File: src/rtl/wr_ctrl.sv
// Host write controller: assembles a 512-bit message block from
// addressed 32-bit writes and hands it to the hash core.
module wr_ctrl #(
  parameter int DW = 32,
  parameter int NW = 16,
  parameter int AW = 4
) (
  input  logic             clk,
  input  logic             rst,
  input  logic             wr_en,
  input  logic [AW-1:0]    wr_addr,
  input  logic [DW-1:0]    wr_d,
  input  logic             start,
  input  logic             blk_rdy,
  input  logic             hash_done,
  output logic [NW*DW-1:0] msg_blk,
  output logic             blk_vld,
  output logic             busy,
  output logic             done,
  output logic             wr_err,
  output logic             start_err
);

  typedef enum logic [1:0] {
    IDLE,
    LOAD,
    HASH
  } state_t;

  state_t           state;
  state_t           state_n;
  logic [NW-1:0]    wr_mask;
  logic [NW-1:0]    mask_n;
  logic [NW-1:0]    wr_bit;
  logic [NW*DW-1:0] msg_n;
  logic             vld_n;
  logic             busy_n;
  logic             done_n;
  logic             werr_n;
  logic             serr_n;

  always_comb begin
    state_n = state;
    msg_n   = msg_blk;
    mask_n  = wr_mask;
    vld_n   = 1'b0;
    busy_n  = 1'b0;
    done_n  = 1'b0;
    werr_n  = 1'b0;
    serr_n  = 1'b0;
    wr_bit  = {{(NW-1){1'b0}}, wr_en} << wr_addr;
    unique case (state)
      IDLE: begin
        // A write in the start cycle counts toward completeness.
        if (wr_en) begin
          msg_n[(NW-1-int'(wr_addr))*DW +: DW] = wr_d;
          mask_n = wr_mask | wr_bit;
        end
        if (start) begin
          if (&mask_n) begin
            state_n = LOAD;
            vld_n   = 1'b1;
            busy_n  = 1'b1;
          end else begin
            serr_n = 1'b1;
          end
        end
      end
      LOAD: begin
        busy_n = 1'b1;
        werr_n = wr_en;
        serr_n = start;
        if (blk_rdy) begin
          state_n = HASH;
        end else begin
          vld_n = 1'b1;
        end
      end
      HASH: begin
        werr_n = wr_en;
        serr_n = start;
        if (hash_done) begin
          state_n = IDLE;
          done_n  = 1'b1;
          mask_n  = '0;
        end else begin
          busy_n = 1'b1;
        end
      end
      default: begin
        state_n = IDLE;
      end
    endcase
  end

  always_ff @(posedge clk) begin
    if (rst) begin
      state     <= IDLE;
      msg_blk   <= '0;
      wr_mask   <= '0;
      blk_vld   <= 1'b0;
      busy      <= 1'b0;
      done      <= 1'b0;
      wr_err    <= 1'b0;
      start_err <= 1'b0;
    end else begin
      state     <= state_n;
      msg_blk   <= msg_n;
      wr_mask   <= mask_n;
      blk_vld   <= vld_n;
      busy      <= busy_n;
      done      <= done_n;
      wr_err    <= werr_n;
      start_err <= serr_n;
    end
  end

endmodule

File: config.mk
export PLATFORM = ihp-sg13g2
export DESIGN_NAME = wr_ctrl
export DESIGN_NICKNAME = d
export VERILOG_FILES = /design/src/rtl/wr_ctrl.sv
export SDC_FILE = /design/constraint.sdc
export NUM_CORES = 1
export LEC_CHECK = 0
export BUFFER_PORTS_ARGS = -buffer_cell sg13g2_buf_2
export CORE_MARGIN = 30
export CORE_UTILIZATION = 55
export DETAILED_ROUTE_END_ITERATION = 16
export PLACE_DENSITY = 0.93
export SYNTH_ARGS = -nofsm -noshare
export SYNTH_HDL_FRONTEND = slang
export SYNTH_SLANG_ARGS = --single-unit
export TNS_END_PERCENT = 10
File: constraint.sdc
create_clock -name clk -period 1.7 [get_ports clk]
set_clock_uncertainty 0.15 [all_clocks]
set_input_delay 0.17 -clock clk [delete_from_list [all_inputs] [get_ports clk]]
set_output_delay 0.17 -clock clk [all_outputs]
set_load 0.05 [all_outputs]
==> results.cfg, run 1 <==
[run_status]
status = finished, violations left
violations = max-fanout violations

[finish]
final_cells = 3893
n_antenna_cell = 0
fillers = 2970
multiInputGateArea_um2 = 13820
mostFrequentLayoutCells = nand2_1 (824), buf_2 (621), a21oi_1 (535), dfrbpq_1 (535), tiehi (535)
drive_gt1_share_pct = 19.93
area.growth.synth_to_final_pct = 33.85
mostFrequentLayoutCell = nand2_1
nets = 3923
fin_util_pct = 74.02
ff_latch_area_um2 = 26210

[setup_path]
worst_setup_path_end_kind = flop
required_ns = 1.73
cpMostUsedCell = nor2_2
path_cells = nor2_2, nand2_2, nor2_2, and2_1, buf_8, nand2_1, a21oi_1
r2r_end = msg_blk[100]$_SDFFE_PP0P_
worstSetupPathType = reg2reg
r2r_cells = 7
r2r_start = state[1]$_SDFFE_PP0P_
worstPathArrival_ns = 1.70
critPathSlowestCell = and2_1
cp_slowest_stage_delay_ns = 0.32
cp-endpoint = msg_blk[100]$_SDFFE_PP0P_
rrSetupSlack_ns = 0.03
start_kind = flop
startpoint = state[1]$_SDFFE_PP0P_
critPathMaxFanout = 8

[worst_hold_path]
hp-class = in2reg
holdCritStartpoint = rst

[route]
drtAntennaViolNets = 0
drt_first_pass_iters = 5
drcViolationCount = 0
vias = 25175
wl_per_cell_um = 38.28
vias_per_cell = 6.467
routed_wirelength_mm = 149.0
drt_iter0_markers = 2632

[timing]
drv_slew = 0
timing.hold.ws_ns = 0.06192
period_needed_ns = 1.670
setup_viol = 0
fin_ws_ns = 0.02985
slew_headroom_pct = 84.20
fin_crit_sh_pct = 98.24
fanout_violations = 1
tns_ns = 0
rsz0062_at_grt = true
worst_slew_pin_slew_ns = 0.3962
finalHoldViolCount = 0
fmax_ghz = 0.5987

[global_routing]
grt_pass1_wl_mm = 207.9
grt_usage_pct = 16.12
antenna_found_initial = 0
grt_pass1_vias = 23338
grt-ovfl-total = 0
grt_max_degree = 17

[die]
start_util_pct = 55.30
num_rows = 74
io_pins = 559
tapCellCount = 0
die_h_um = 340.6
dieArea_um2 = 116000
core_region_area_um2 = 78280
fp.dieW_um = 340.6

[clock_tree]
tritoncts = built
numCtsBuffers = 84
clkSlewWorstSetupHoldPaths_ns = 0.03
clock_path_buffers = 3
root_buffer = buf_16
ctsHtreeMaxLevel = 4
cts.sinks = 535
insertion_delay_ns = 0.32

[yosys]
ys_seq_area_share_pct = 60.54
synth.distinct_cells = 31
ys_ff_latch = 535
syn_area_um2 = 43290
postSynthCellCount = 2524
ys_warn_count = 1
syn_avg_cell_area_um2 = 17.15

[placement]
place_inst = 3759
preCtsSetupSlack_ns = 0.01324
portBuffers = 558
place.gp.congestion = 0.6186
place_hpwl_mm = 107.5

[pwr]
irDropWorstVdd_uv = 14820
leakagePower_uw = 1.748
pwr_density_cell_nw_per_um2 = 537.1

[job]
drv_cap = 0
[cells in the mapped netlist]
| master | instances | area share, % |
|---|---|---|
| nand2_1 | 825 | 14 |
| a21oi_1 | 535 | 11 |
| dfrbpq_1 | 535 | 61 |
| nand3_1 | 233 | 4.9 |
| buf_1 | 145 | 2.4 |
| buf_2 | 85 | 1.8 |
| buf_4 | 36 | 1.2 |
| buf_8 | 30 | 1.6 |
| nor2_1 | 17 | 0.29 |
| inv_1 | 13 | 0.16 |
| nand2b_1 | 10 | 0.21 |
| and2_1 | 6 | 0.13 |
| nor2b_1 | 6 | 0.13 |
| a221oi_1 | 5 | 0.17 |
| o21ai_1 | 5 | 0.10 |
| nand4_1 | 4 | 0.10 |
| nor2_2 | 4 | 0.10 |
| nor3_2 | 4 | 0.15 |
| or2_1 | 4 | 0.084 |
| a22oi_1 | 3 | 0.075 |
| and4_1 | 3 | 0.10 |
| buf_16 | 3 | 0.31 |
| a21o_1 | 2 | 0.059 |
| and3_1 | 2 | 0.059 |
| nand2_2 | 2 | 0.050 |
| nand3b_1 | 2 | 0.059 |
| nor2b_2 | 1 | 0.029 |
| nor3_1 | 1 | 0.021 |
| nor4_1 | 1 | 0.025 |
| nor4_2 | 1 | 0.050 |
| tiehi | 1 | 0.017 |
[state kept, by name, indices dropped and copies added (netlist names)]
register and cells:
state 2, start_err 1, busy 1, done 1
blk_vld 1, wr_mask 16, wr_err 1, msg_blk 512
[per-stage QoR]
stage	power [uW]	instance area [um^2]
6_report	31120	57940
3_3_place_gp	18640	52920
5_1_grt	31520	57940
2_1_floorplan	18180	47170
3_5_place_dp	18670	52940
4_1_cts	30910	57930
[worst min path at each step]
| stage | to | slack, ns | depth (start not counted) |
|---|---|---|---|
| final | msg_blk[384]$_SDFFE_PP0P_ | 0.06 | 3 |
| after CTS | msg_blk[142]$_SDFFE_PP0P_ | 0.02 | 3 |
| after floorplan | start_err$_SDFF_PP0_ | 0.11 | 2 |
| after detailed placement | msg_blk[105]$_SDFFE_PP0P_ | 0.14 | 2 |
| after global routing | msg_blk[142]$_SDFFE_PP0P_ | 0.02 | 3 |
| after global placement | msg_blk[233]$_SDFFE_PP0P_ | 0.13 | 2 |
[logic make-up (layout without fill, tap and decap cells)]
logic type	Yosys count	count (layout)	synth area share (%)
simple gates	1126	1126	20.29
compound gates	550	550	11.62
flops	535	535	60.54
buf+inv	312	1147	7.532
other cells	1	535	0.01677
[what timing repair did]
item	in CTS	in global routing
setup buffers	0	0
gates resized for setup	0	5
endpoints found under the hold margin	129	0
hold buffers	36	0
endpoints found under the setup margin	0	22
[critical path: cells and delay by family (launching register included)]
family / cells / cell delay, ns
and+or+nand+nor: 5 / 0.85
DFF: 1 / 0.23
buffers and inverters: 1 / 0.16
AOI/OAI and AO/OA: 1 / 0.13
[per-layer routing]
metal	wire (um)	share of wire [%]	track usage, %	vias up
Metal5	659	0.44	0.1377	-
Metal4	20580	14	4.185	64
Metal3	58310	39	22.27	2165
Metal2	69500	47	40.17	12023
Metal1	-	-	-	10923
[report_power, final]
| group | switching [uW] | internal, uW |
|---|---|---|
| clock network | 4150 | 8280 |
| logic | 1080 | 340 |
| registers | 53.1 | 17200 |
| total | 5280 | 25800 |
[layout make-up]
class,instances,area share [%]
Clock inverter,1,0.009394
Clock buffer,97,7.594
Sequential cell,535,45.23
Tie cell,535,6.701
Timing Repair Buffer,1036,16.49
Multi-Input combinational cell,1676,23.85
Inverter,13,0.1221
(Power assumes the default switching activity.)
==> run 2, diff against run 1 <==
Settings changed: RECOVER_POWER from default to 100.
==> run 2 against run 1 <==
The run still ends with max-fanout violations unresolved. Register-to-register slack hardly changed. Sequential power hardly changed. First-iteration DRC count is 2.0% lower. Critical path depth stayed put. Cell count stayed put. Fmax is 0.37% lower. Hold slack hardly changed. Via count is 0.82% lower. Setup slack worse by 0.0062 ns. Cell area is 1.6% lower.
==> results.cfg, run 2 (synthesis gave the netlist of run 1 again) <==
[setup_path]
rrSetupSlack_ns = 0.02
required_ns = 1.73
start_kind = flop
worst_setup_path_end_kind = flop
critPathMaxFanout = 8
worstSetupPathType = reg2reg
worstPathArrival_ns = 1.71

[die]
die_h_um = 340.6
start_util_pct = 55.30
fp.dieW_um = 340.6
tapCellCount = 0
dieArea_um2 = 116000
num_rows = 74
core_region_area_um2 = 78280
io_pins = 559

[route]
drcViolationCount = 0
vias_per_cell = 6.414
drt_first_pass_iters = 5
wl_per_cell_um = 38.15
drtAntennaViolNets = 0
drt_iter0_markers = 2579
vias = 24969
routed_wirelength_mm = 148.5

[pwr]
irDropWorstVdd_uv = 8057
leakagePower_uw = 1.714
pwr_density_cell_nw_per_um2 = 545.2

[timing]
worst_slew_pin_slew_ns = 0.4062
drv_slew = 0
fmax_ghz = 0.5965
rsz0062_at_grt = true
slew_headroom_pct = 83.80
fin_crit_sh_pct = 98.61
finalHoldViolCount = 0
setup_viol = 0
fanout_violations = 1
fin_ws_ns = 0.02369
period_needed_ns = 1.676
tns_ns = 0

[clock_tree]
cts_setup_buffers = 0
insertion_delay_ns = 0.32
cts.sinks = 535
numCtsBuffers = 84
clkSlewWorstSetupHoldPaths_ns = 0.03
ctsHtreeMaxLevel = 4
root_buffer = buf_16
tritoncts = built
clock_path_buffers = 3

[placement]
place.gp.congestion = 0.6186
preCtsSetupSlack_ns = 0.01324
place_hpwl_mm = 107.5
portBuffers = 558

[run_status]
status = finished, violations left
violations = max-fanout violations

[job]
drv_cap = 0

[finish]
mostFrequentLayoutCell = buf_1
fin_util_pct = 72.83
largestRegisters = msg_blk (512), wr_mask (16), state (2)
largest_reg_flops = 512
drive_gt1_share_pct = 6.679
nets = 3923
n_antenna_cell = 0
area.growth.synth_to_final_pct = 31.69
regMostFlops = msg_blk
mostFrequentLayoutCells = buf_1 (851), nand2_1 (824), a21oi_1 (535), dfrbpq_1 (535), tiehi (535)

[global_routing]
grt_pass1_vias = 23338
grt_usage_pct = 16.12
grt-ovfl-total = 0
antenna_found_initial = 0
grt_max_degree = 17
grt_pass1_wl_mm = 207.9

[worst_hold_path]
hp-class = in2reg
==> run 2: cell count changes in the layout (fill, tap and decap cells not counted) <==
cell | previous run | this run
buf_1 | 335 | 851
buf_2 | 621 | 105
==> run 2: through the flow <==
stage | hold slack (ns) | area, um^2 | instances | power [uW]
6_report | 0.06224 | 57010 | 3893 | 31080
5_1_grt | 0.01689 | 57010 | 3893 | 31500
4_1_cts | 0.02091 | 57930 | 3893 | 30910
3_5_place_dp | 0.1366 | 52940 | 3759 | 18670
3_3_place_gp | 0.1279 | 52920 | 3756 | 18640
2_1_floorplan | 0.1095 | 47170 | 3058 | 18180
==> run 2: power by group <==
part           switching [uW]  internal, uW
combinational            1080           314
clock                    4140          8280
sequential               51.3         17200
==> run 2: critical path, cell delays in order, from the launching register on <==
cell and delay [ns]:
dfrbpq_1 0.23, nor2_2 0.16, nand2_2 0.13, nor2_2 0.16, and2_1 0.33, buf_8 0.16, nand2_1 0.06, a21oi_1 0.13
==> run 2: what timing repair did <==
| item | in CTS | in global routing |
|---|---|---|
| hold endpoints to repair | 129 | 0 |
| hold buffers | 36 | 0 |
| setup endpoints to repair | 0 | 22 |
| resized for setup | 0 | 5 |
==> run 2: path summary, 6_finish.rpt <==
kind / startpoint / endpoint / cells past startpoint
max reg2reg: state[1]$_SDFFE_PP0P_ / msg_blk[100]$_SDFFE_PP0P_ / 7
min: rst / msg_blk[411]$_SDFFE_PP0P_ / 3
min reg2reg: msg_blk[90]$_SDFFE_PP0P_ / msg_blk[90]$_SDFFE_PP0P_ / 2
max: state[1]$_SDFFE_PP0P_ / msg_blk[100]$_SDFFE_PP0P_ / 7
==> run 2: final cells by class <==
| type | count | area (um^2) |
|---|---|---|
| sequential | 535 | 26210 |
| fill | 3349 | 21270 |
| multi-input combinational | 1676 | 13820 |
| timing repair buffer | 1036 | 8618 |
| clock buffer | 97 | 4400 |
| tie | 535 | 3883 |
| inverter | 13 | 70.76 |
| clock inverter | 1 | 5.443 |
==> run 2: routing by layer <==
metal | GRT usage [%] | wire, um
Metal5 | 0.1377 | 560
Metal4 | 4.185 | 20490
Metal3 | 22.27 | 58290
Metal2 | 40.17 | 69200
==> run 3, diff against run 2 <==
--- a/config.mk
+++ b/config.mk
@@ -9,5 +9,5 @@
 export CORE_MARGIN = 30
-export CORE_UTILIZATION = 55
+export CORE_UTILIZATION = 50
 export DETAILED_ROUTE_END_ITERATION = 16
-export PLACE_DENSITY = 0.93
+export PLACE_DENSITY = 0.86
 export RECOVER_POWER = 100
==> constraint.sdc (replaced) <==
create_clock -name clk -period 1.7 [get_ports clk]
set_clock_uncertainty 0.15 [all_clocks]
set_input_delay 0.085 -clock clk [delete_from_list [all_inputs] [get_ports clk]]
set_output_delay 0.085 -clock clk [all_outputs]
set_load 0.05 [all_outputs]
==> run 3 against run 2 <==
The run still ends with max-fanout violations unresolved. Routed wire length fell by 8.2%. Hold slack improved by 0.055 ns. Highest routed layer unchanged. Die area rose by 8.2%. Largest cell class unchanged. Global-route usage fell by 2.4 points. Cell area fell by 0.41%. Core utilization fell by 6.4 points. Flip-flop and latch count did not move.
==> results.cfg, run 3 (synthesis gave the netlist of run 1 again) <==
[setup_path]
rrSetupSlack_ns = 0.08
cp_num_buf_inv = 4
path_cells = dlygate4sd3_1, buf_2, nand3b_1, nor3_2, nand2_1, buf_1, buf_1, nand2_1, a21oi_1
worst_setup_path_end_kind = flop
cp_top_family = buffers and inverters
critPathSlowestCell = dlygate4sd3_1
critPathMaxFanout = 8
worstPathArrival_ns = 1.72
worstSetupPathType = in2reg
start_kind = primary input
cp_slowest_stage_delay_ns = 0.37
required_ns = 1.74

[global_routing]
grt_max_degree = 17
grt_pass1_vias = 22447
grt_pass1_wl_mm = 193.3
antenna_found_initial = 0
grt_usage_pct = 13.68
grt-ovfl-total = 0

[die]
fp.dieW_um = 354.2
io_pins = 559
core_region_area_um2 = 85500
die_h_um = 354.2
dieArea_um2 = 125500
tapCellCount = 0
num_rows = 77
start_util_pct = 50.63

[timing]
fmax_ghz = 0.5952
fanout_violations = 1
rsz0062_at_grt = false
finalHoldViolCount = 0
timing.hold.ws_ns = 0.1168
fin_crit_sh_pct = 98.82
setup_viol = 0
worst_slew_pin_slew_ns = 0.3664
slew_headroom_pct = 85.39
fin_ws_ns = 0.01998
period_needed_ns = 1.680
drv_slew = 0

[finish]
nets = 3925
mostFrequentLayoutCell = buf_1
mostFrequentLayoutCells = buf_1 (900), nand2_1 (825), a21oi_1 (535), tiehi (535), dfrbpq_1 (534)
largestRegisters = msg_blk (512), wr_mask (16), state (2)
largest_reg_flops = 512
fin_util_pct = 66.40
n_antenna_cell = 0
area.growth.synth_to_final_pct = 31.15
regMostFlops = msg_blk
final_area_um2 = 56770
drive_gt1_share_pct = 5.315

[placement]
portBuffers = 558
dpl_cell_area_um2 = 52710
preCtsSetupSlack_ns = -0.1515
place_hpwl_mm = 104.8
place.gp.congestion = 0.6311

[route]
routed_wirelength_mm = 136.3
wl_metal4_mm = 7.792
drtAntennaViolNets = 0
drcViolationCount = 0
vias_per_cell = 5.921
drt_iter0_markers = 1984
metal2_length_mm = 62.35
vias = 23063
drt_first_pass_iters = 5
metal3_length_mm = 65.28
wl_per_cell_um = 35.00

[pwr]
pwr_density_cell_nw_per_um2 = 544.3
leakagePower_uw = 2.125
irDropWorstVdd_uv = 14200

[clock_tree]
clkSlewWorstSetupHoldPaths_ns = 0.02
numCtsBuffers = 84
cts.sinks = 535
insertion_delay_ns = 0.32
clock_path_buffers = 3
root_buffer = buf_16
ctsHtreeMaxLevel = 4
tritoncts = built

[run_status]
violations = max-fanout violations
status = finished, violations left

[job]
drv_cap = 0

[worst_hold_path]
hp-class = in2reg
run 3: changes by cell type in the layout (fill, tap and decap cells not counted), sizes merged:
cell and delta:
buf -4, dlygate4sd3 +6
run 3: path summary, 6_finish.rpt:
kind | start | to | cells after the start
setup / recovery | wr_en | msg_blk[203]$_SDFFE_PP0P_ | 9
hold / removal | wr_addr[3] | msg_blk[239]$_SDFFE_PP0P_ | 6
setup reg to reg | state[0]$_SDFFE_PP0P_ | msg_blk[203]$_SDFFE_PP0P_ | 7
hold reg to reg | msg_blk[154]$_SDFFE_PP0P_ | msg_blk[154]$_SDFFE_PP0P_ | 2
run 3: per-layer routing:
layer | global-route usage [%] | share of wire [%] | vias up
Metal5 | 0.09969 | 0.68 | -
Metal1 | - | - | 10923
Metal3 | 23.48 | 48 | 1151
Metal4 | 0.6737 | 5.7 | 66
Metal2 | 31.20 | 46 | 10923
run 3: layout make-up:
type                    count  area [um^2]
clock buffers              97         4400
clock inverters             1        5.443
fillers                  4146        28730
inverters                  13        70.76
multi-input cells        1676        13810
flip-flops and latches    535        26210
tie cells                 535         3883
repair buffers           1038         8390
run 3: worst min-delay path, cell delays in order:
cell,delay (ns)
buf_2,0.08
nand3b_1,0.09
nor3_2,0.08
and2_1,0.11
nand3_1,0.05
a21oi_1,0.05
run 3: per-stage QoR:
step | cells | setup TNS, ns | total power (uW)
after floorplan | 3058 | 0 | 18180
after global placement | 3751 | 0 | 18630
after detailed placement | 3753 | -2.055 | 18640
after CTS | 3893 | 0 | 30820
after global routing | 3895 | 0 | 31390
final | 3895 | 0 | 30900
run 3: timing repair:
| action | in CTS | in global routing |
|---|---|---|
| setup buffers | 0 | 2 |
| hold endpoints to repair | 187 | 0 |
| gates resized for setup | 0 | 5 |
| endpoints found under the setup margin | 0 | 69 |
| hold buffers | 42 | 0 |
run 3: where the power goes:
| part | internal (uW) | switching, uW | total [uW] |
|---|---|---|---|
| sequential | 17200 | 51.8 | 17300 |
| clock | 8280 | 4020 | 12300 |
| combinational | 301 | 1020 | 1320 |
